## src/rtl/dmem_arbiter.sv

```systemverilog
// Two-port round-robin arbiter in front of a single-ported DataMemory.
// Each access runs IDLE -> BUSY (memory strobe) -> DONE (ack), one request at a time.
module dmem_arbiter #(
    parameter int WIDTH  = 32,
    parameter int ADDR_W = 5
) (
    input  logic              clk,
    input  logic              rst,

    input  logic              a_req,
    input  logic              a_we,
    input  logic [ADDR_W-1:0] a_addr,
    input  logic [WIDTH-1:0]  a_wdata,
    input  logic [2:0]        a_funct3,
    output logic              a_ack,
    output logic              a_err,
    output logic [WIDTH-1:0]  a_rdata,

    input  logic              b_req,
    input  logic              b_we,
    input  logic [ADDR_W-1:0] b_addr,
    input  logic [WIDTH-1:0]  b_wdata,
    input  logic [2:0]        b_funct3,
    output logic              b_ack,
    output logic              b_err,
    output logic [WIDTH-1:0]  b_rdata,

    output logic [ADDR_W-1:0] mem_adder,
    output logic              mem_MemRead,
    output logic              mem_MemWrite,
    output logic [WIDTH-1:0]  mem_data_in,
    output logic [2:0]        mem_function3,
    input  logic [WIDTH-1:0]  mem_data_out
);

    typedef enum logic [1:0] {
        IDLE = 2'd0,
        BUSY = 2'd1,
        DONE = 2'd2
    } state_t;

    state_t             state;
    logic               last_grant;
    logic               grant;
    logic               lat_we;
    logic [ADDR_W-1:0]  lat_addr;
    logic [WIDTH-1:0]   lat_wdata;
    logic [2:0]         lat_funct3;
    logic               legal;
    logic               pick_b;
    logic               in_busy;

    // Grant/last_grant encoding: 0 = port A, 1 = port B.
    always_comb begin
        pick_b = 1'b0;
        if (a_req && b_req) begin
            pick_b = ~last_grant;
        end else if (b_req) begin
            pick_b = 1'b1;
        end
    end

    always_comb begin
        legal = 1'b0;
        if (lat_we) begin
            legal = (lat_funct3 == 3'b000) || (lat_funct3 == 3'b001) ||
                    (lat_funct3 == 3'b010);
        end else begin
            legal = (lat_funct3 == 3'b000) || (lat_funct3 == 3'b001) ||
                    (lat_funct3 == 3'b010) || (lat_funct3 == 3'b100) ||
                    (lat_funct3 == 3'b101);
        end
    end

    // Strobes are gated by rst so a reset landing in BUSY cannot commit a store.
    assign in_busy       = (state == BUSY) && !rst;
    assign mem_MemWrite  = in_busy && lat_we && legal;
    assign mem_MemRead   = in_busy && !lat_we && legal;
    assign mem_adder     = lat_addr;
    assign mem_data_in   = lat_wdata;
    assign mem_function3 = lat_funct3;

    always_ff @(posedge clk) begin
        if (rst) begin
            state      <= IDLE;
            last_grant <= 1'b1;
            grant      <= 1'b0;
            lat_we     <= 1'b0;
            lat_addr   <= '0;
            lat_wdata  <= '0;
            lat_funct3 <= 3'b000;
            a_ack      <= 1'b0;
            b_ack      <= 1'b0;
            a_err      <= 1'b0;
            b_err      <= 1'b0;
            a_rdata    <= '0;
            b_rdata    <= '0;
        end else begin
            a_ack <= 1'b0;
            b_ack <= 1'b0;
            a_err <= 1'b0;
            b_err <= 1'b0;
            case (state)
                IDLE: begin
                    if (a_req || b_req) begin
                        grant      <= pick_b;
                        last_grant <= pick_b;
                        lat_we     <= pick_b ? b_we     : a_we;
                        lat_addr   <= pick_b ? b_addr   : a_addr;
                        lat_wdata  <= pick_b ? b_wdata  : a_wdata;
                        lat_funct3 <= pick_b ? b_funct3 : a_funct3;
                        state      <= BUSY;
                    end
                end
                BUSY: begin
                    if (grant) begin
                        b_ack <= 1'b1;
                        b_err <= ~legal;
                        if (legal && !lat_we) begin
                            b_rdata <= mem_data_out;
                        end
                    end else begin
                        a_ack <= 1'b1;
                        a_err <= ~legal;
                        if (legal && !lat_we) begin
                            a_rdata <= mem_data_out;
                        end
                    end
                    state <= DONE;
                end
                DONE: begin
                    state <= IDLE;
                end
                default: begin
                    state <= IDLE;
                end
            endcase
        end
    end

endmodule
```

## config.mk

```make
export PLATFORM = ihp-sg13g2
export DESIGN_NAME = dmem_arbiter
export DESIGN_NICKNAME = d
export VERILOG_FILES = /design/src/rtl/dmem_arbiter.sv
export SDC_FILE = /design/constraint.sdc
export NUM_CORES = 1
export LEC_CHECK = 0
export ABC_CLOCK_PERIOD_IN_PS = 1200
export BUFFER_PORTS_ARGS = -buffer_cell sg13g2_buf_2
export CORE_MARGIN = 18
export CORE_UTILIZATION = 38
export DETAILED_ROUTE_END_ITERATION = 10
export SLEW_MARGIN = 10
export SYNTH_ARGS = -nofsm -noshare
export SYNTH_HDL_FRONTEND = slang
export SYNTH_SLANG_ARGS = --single-unit
```

## constraint.sdc

```tcl
create_clock -name clk -period 1.2 [get_ports clk]
set_input_delay 0.12 -clock clk [delete_from_list [all_inputs] [get_ports clk]]
set_output_delay 0.12 -clock clk [all_outputs]
set_load 0.01 [all_outputs]
```

# [Word level (Yosys, flattened, before mapping)]
# Cells that the tools add are included.
[word_totals] out_inout_bits=110 latchBits=0 ram_bits=0 register_bits=113 memories=0 romBits=0
[op_classes] bitwise=4 shifts=0 order_cmp=0 add_sub_neg=0 eq_ne=6 div=0 reduce_logical=22 mul=0 mux=11
[op_table] operator="2-to-1 mux 32 bit" count=1
[op_table] operator="logical AND 1 bit" count=7
[op_table] operator="== test 3 bit, second input constant" count=2
[op_table] operator="2-to-1 mux 1 bit" count=6
[op_table] operator="AND reduction 3 bit" count=2
[op_table] operator="OR reduction 3 bit" count=2
[op_table] operator="logical OR 1 bit" count=5
[op_table] operator="2-to-1 mux 5 bit" count=1
[op_table] operator="NOT 1 bit" count=4
[op_table] operator="one-hot mux 2 bit (2 select lines)" count=1
[op_table] operator="== test 3 x 1 -> 1 bit, second input constant" count=1
[op_table] operator="== test 3 x 2 -> 1 bit, second input constant" count=1
[op_table] operator="zero test 3 bit" count=1
[op_table] operator="2-to-1 mux 3 bit" count=1
[op_table] operator="== test 2 x 1 -> 1 bit, second input constant" count=1
[op_table] operator="zero test 1 bit" count=2
[op_table] operator="zero test 2 bit" count=1
[op_table] operator="2-to-1 mux 2 bit" count=1
[op_table] operator="inequality test 2 bit, second input constant" count=1
[op_table] operator="AND reduction 2 bit" count=1
[op_table] operator="OR reduction 2 bit" count=1

# [Depth between registers and ports, before layout]
[logic_depth] ltp_word=8 depth_mapped=6 mapped_depth_nobuf=3

# [Worst setup path before layout]
# OpenSTA, ideal clock, no wires.
[synth_timing] kind="register to register" startpoint="reg lat_funct3[2], in the netlist mem_function3[2]" endpoint="reg a_rdata[14]" required_time_ps=1082 arrival_ps=816 period_less_slack_ps=934 stages_incl_launch_ff=6 path_slack_ps=266 setup_ps=118 cell_sequence="dfrbpq_1 > o21ai_1 > nand4_1 > buf_4 > buf_8 > mux2_1"
[synth_between] elab_chain_cells=8
[synth_rtl] element="from (decl)" line="48" rtl="logic [2:0] lat_funct3;"
[synth_rtl] element="from (signal assigned)" line="111" rtl="lat_funct3 <= pick_b ? b_funct3 : a_funct3;"
[synth_rtl] element="== test 3 x 1 -> 1 bit / zero test 3 bit (equally long branches)" line="66, 69"
[synth_rtl] element="logical OR 1 bit (2 in a row)" line="66, 69"
[synth_rtl] element="logical OR 1 bit (2 in a row)" line="70" rtl="(lat_funct3 == 3'b010) || (lat_funct3 == 3'b100) ||"
[synth_rtl] element="2-to-1 mux 1 bit (*)" line="65" rtl="if (lat_we) begin"
[synth_rtl] element="logical AND 1 bit (*)" line="125" rtl="if (legal && !lat_we) begin"
[synth_rtl] element="AND reduction 3 bit (no source line) (*)"
[synth_rtl] element="to (signal assigned)" line="126" rtl="a_rdata <= mem_data_out;"
[synth_rtl] element="to (decl)" line="17" rtl="output logic [WIDTH-1:0] a_rdata,"
# Every way passes the cells marked *; elsewhere a longest branch is shown, timed or not.
# A chain may end at the register's enable or synchronous reset.

# [Worst setup path after layout]
[layout_timing] startpoint="reg state[0]" endpoint="out mem_MemRead"
[layout_between] elab_chain_cells=4
[layout_rtl] element="from (decl)" line="42" rtl="state_t state;"
[layout_rtl] element="from (signal assigned)" line="85" rtl="state <= IDLE;"
[layout_rtl] element="from (signal assigned)" line="112" rtl="state <= BUSY;"
[layout_rtl] element="from (signal assigned)" line="129" rtl="state <= DONE;"
[layout_rtl] element="== test 2 x 1 -> 1 bit" line="76" rtl="assign in_busy = (state == BUSY) && !rst;"
[layout_rtl] element="logical AND 1 bit" line="76"
[layout_rtl] element="logical AND 1 bit (2 in a row)" line="78" rtl="assign mem_MemRead = in_busy && !lat_we && legal;"
[layout_rtl] element="to (decl)" line="29" rtl="output logic mem_MemRead,"
# No other way between the ends.

==> flow_summary.toml <==
[global_routing]
grt_pass1_wl_microns = 40880
antenna_found_initial = 0
grt_max_degree = 17
first_global_vias = 5878
grt.overflow.total = 0
grt_usage_pct = 8.712

[timing]
slew_violations = 0
finalHoldViolCount = 0
drv_fanout = 1
period_share_pct = 94.16
fmax_mhz = 885.0
post-route-min-period_ns = 1.130
worst_pin_slew_ns = 0.1898
slew_headroom_pct = 92.43
worst_slack_ns = 0.07004
rsz0062_at_grt = "true"
setup_viol = 0
finClkSkew_ns = 0.007103

[logic_synthesis]
synth_top_area_cell = "dfrbpq_1"
synth_most_common_cell = "dfrbpq_1"
syn-cell-area_sq_mm = 0.01058
ys_ff_latch = 113
yosysTopAreaCellShare_pct = 52.33
synth_seq_area_share_pct = 52.33
postSynthCellCount = 571
syn_avg_cell_area_sq_um = 18.53
synthTopCellsByArea = "dfrbpq_1, a221oi_1, mux2_1"
synth_cell_type_count = 24
ys_top_cells_by_count = "dfrbpq_1, nor2b_1, a221oi_1, mux2_1, o21ai_1"
ys_warn_count = 1
ys.flop_type = "dfrbpq_1"

[power]
seq_power_share_pct = 44.5
ir_drop_mv = 14.98
swShare_pct = 18.42
power.total_mw = 12.37
clock_power_share_pct = 44.8
power_frac_comb_pct = 10.7
power_density_mw_per_mm2 = 764.6
p_switching_mw = 2.278
leakage_nw = 805.9
p_int_mw = 10.09

[cells_and_area]
areaGrowthSynthToFinish_pct = 52.92
drive_above_1_share_pct = 29.58
diodes = 0
nets = 1170

[clock_network]
clock_latency_ns = 0.37
cts_tree = "done"
clk_pin_slew_ns = 0.03
cts_buffer_depth = 3
cts.htree.levels = 5
cts-root-buf = "buf_8"
cts_buffers = 49
cts_sinks = 113

[die]
nWellTaps = 0
io_pins = 228
fp.dieH_microns = 202.8
die-area_sq_mm = 0.04115
start_util_pct = 39.07
chipWidth_microns = 202.8
core_area_sq_mm = 0.02707
fp-row-count = 43

[routing]
ant_nets = 0
drtIter0Drc = 294
post_drt_wl_per_cell_microns = 25.29
wl_microns = 26930
drcViolationCount = 0
route.vias.total = 5611
vias_per_cell = 5.269
detail_route.first_pass.iterations = 4

[worst_setup_path]
path_delay_family = "simple AND/OR/NAND/NOR gates"
cp.depth = 5
start_kind = "flop"
regToRegSetupSlack_ns = 0.10
worst-r2r-cell-count = 6
slowest_delay_ns = 0.18
cp_max_fo = 3
critPathCaptureType = "output port"
path_buf_inv = 2
cpMaxStageDelayCell = "dfrbpq_2"
path_cells = "nor2b_2, buf_1, nand3_1, nor2_1, buf_2"
required_ns = 1.08
r2r-start = "state[0]$_SDFFE_PP0P_"
critPathKind = "flop to output port"
cp.arrival_ns = 1.01
rr_endpoint = "a_rdata[28]$_SDFFE_PP0P_"

[placed_design]
port_buffers = 227
dp_hpwl_microns = 21000
place_congestion = 0.5489
place_ws_ns = 0.07451

[run_status]
failed_checks = "max-fanout violations"
status = "finished with violations"

[hold_path]
min_to = "a_rdata[20]$_SDFFE_PP0P_"
hold_path.class = "input port to flop"
hold_start = "mem_data_out[20]"
min_path_cells = 3

[job]
cap_violations = 0
worst max path at each step:
stage	from	endpoint	slack (ns)
detailed placement	mem_function3[2]$_SDFFE_PP0P_	b_rdata[13]$_SDFFE_PP0P_	0.07
finish	state[0]$_SDFFE_PP0P_	mem_MemRead	0.07
CTS	state[0]$_SDFFE_PP0P_	mem_MemWrite	0.0004
global route	state[0]$_SDFFE_PP0P_	mem_MemWrite	-0.03
floorplan	mem_function3[2]$_SDFFE_PP0P_	a_rdata[14]$_SDFFE_PP0P_	0.27
global placement	mem_function3[2]$_SDFFE_PP0P_	b_rdata[15]$_SDFFE_PP0P_	0.09
registers in the layout, indices dropped and copies added (netlist names):
name,flops
b_rdata,32
grant,1
mem_function3,3
mem_data_in,32
a_ack,1
lat_we,1
last_grant,1
b_ack,1
a_rdata,32
state,2
mem_adder,5
a_err,1
b_err,1
per-stage QoR:
step                      util, %  cell area (sq um)  setup TNS [ns]  instances  hold WS, ns
after global routing        59.75              16180        -0.03317       1065     0.002483
after global placement      51.19              13860               0        956       0.2916
after floorplan                 -              11390               0        683       0.2385
after CTS                   59.71              16160               0       1064     0.005871
after detailed placement    51.19              13860               0        956       0.2924
final                       59.75              16180               0       1065      0.03029
routing by layer:
layer / wire length, microns / part of all wire (%) / global-route usage, %
Metal2: 15050 / 56 / 22.68
Metal3: 11010 / 41 / 12.98
Metal4: 866 / 3.2 / 0.3550
Metal5: 0 / 0 / 0
cell type report:
class / count / area [sq um]
flip-flops and latches: 113 / 5538
inverters: 45 / 246.8
clock buffers: 49 / 1504
clock inverters: 15 / 81.65
tie cells: 113 / 820.1
fillers: 1439 / 10900
multi-input cells: 351 / 4222
repair buffers: 379 / 3763
cell families after synthesis:
| kind of cell | count (synthesis) | synth area share [%] |
|---|---|---|
| buffers and inverters | 106 | 7.787 |
| other | 1 | 0.06861 |
| flip-flops | 113 | 52.33 |
| multiplexers | 64 | 10.98 |
| AND/OR/NAND/NOR | 159 | 13.64 |
| AO/OA/AOI/OAI | 128 | 15.20 |
worst reg2reg max path, stage by stage, from the launching register on:
cell and delay, ns:
dfrbpq_2 0.18, nor2b_2 0.12, buf_1 0.09, nand4_1 0.11, buf_2 0.16, buf_2 0.17, mux2_1 0.16
power by group through the flow:
stage	clock network, mW	registers, mW	logic, mW
floorplan	0	5.57	0.631
global placement	0	5.54	1.22
detailed placement	0	5.54	1.23
CTS	5.61	5.51	1.32
global route	5.81	5.52	1.45
finish	5.54	5.51	1.32
placed cells by master, fill, tap and decap left out, drive strengths merged:
cell type,n
a221oi,82
nor2b,98
nand2,1
and2,43
nand3,2
nand3b,1
tiehi,113
buf,385
dlygate4sd3,43
a21oi,1
nor2,6
nor3,2
nand4,2
o21ai,45
nand2b,2
dfrbpq,113
mux2,64
nor4,1
or2,1
inv,60
timing repair:
action	4_1_cts	5_1_grt
setup buffers	1	1
endpoints found under the setup margin	1	9
hold buffers	43	0
pin swaps	0	1
hold endpoints to repair	43	0
resized for setup	1	2
(Power assumes the default switching activity.)
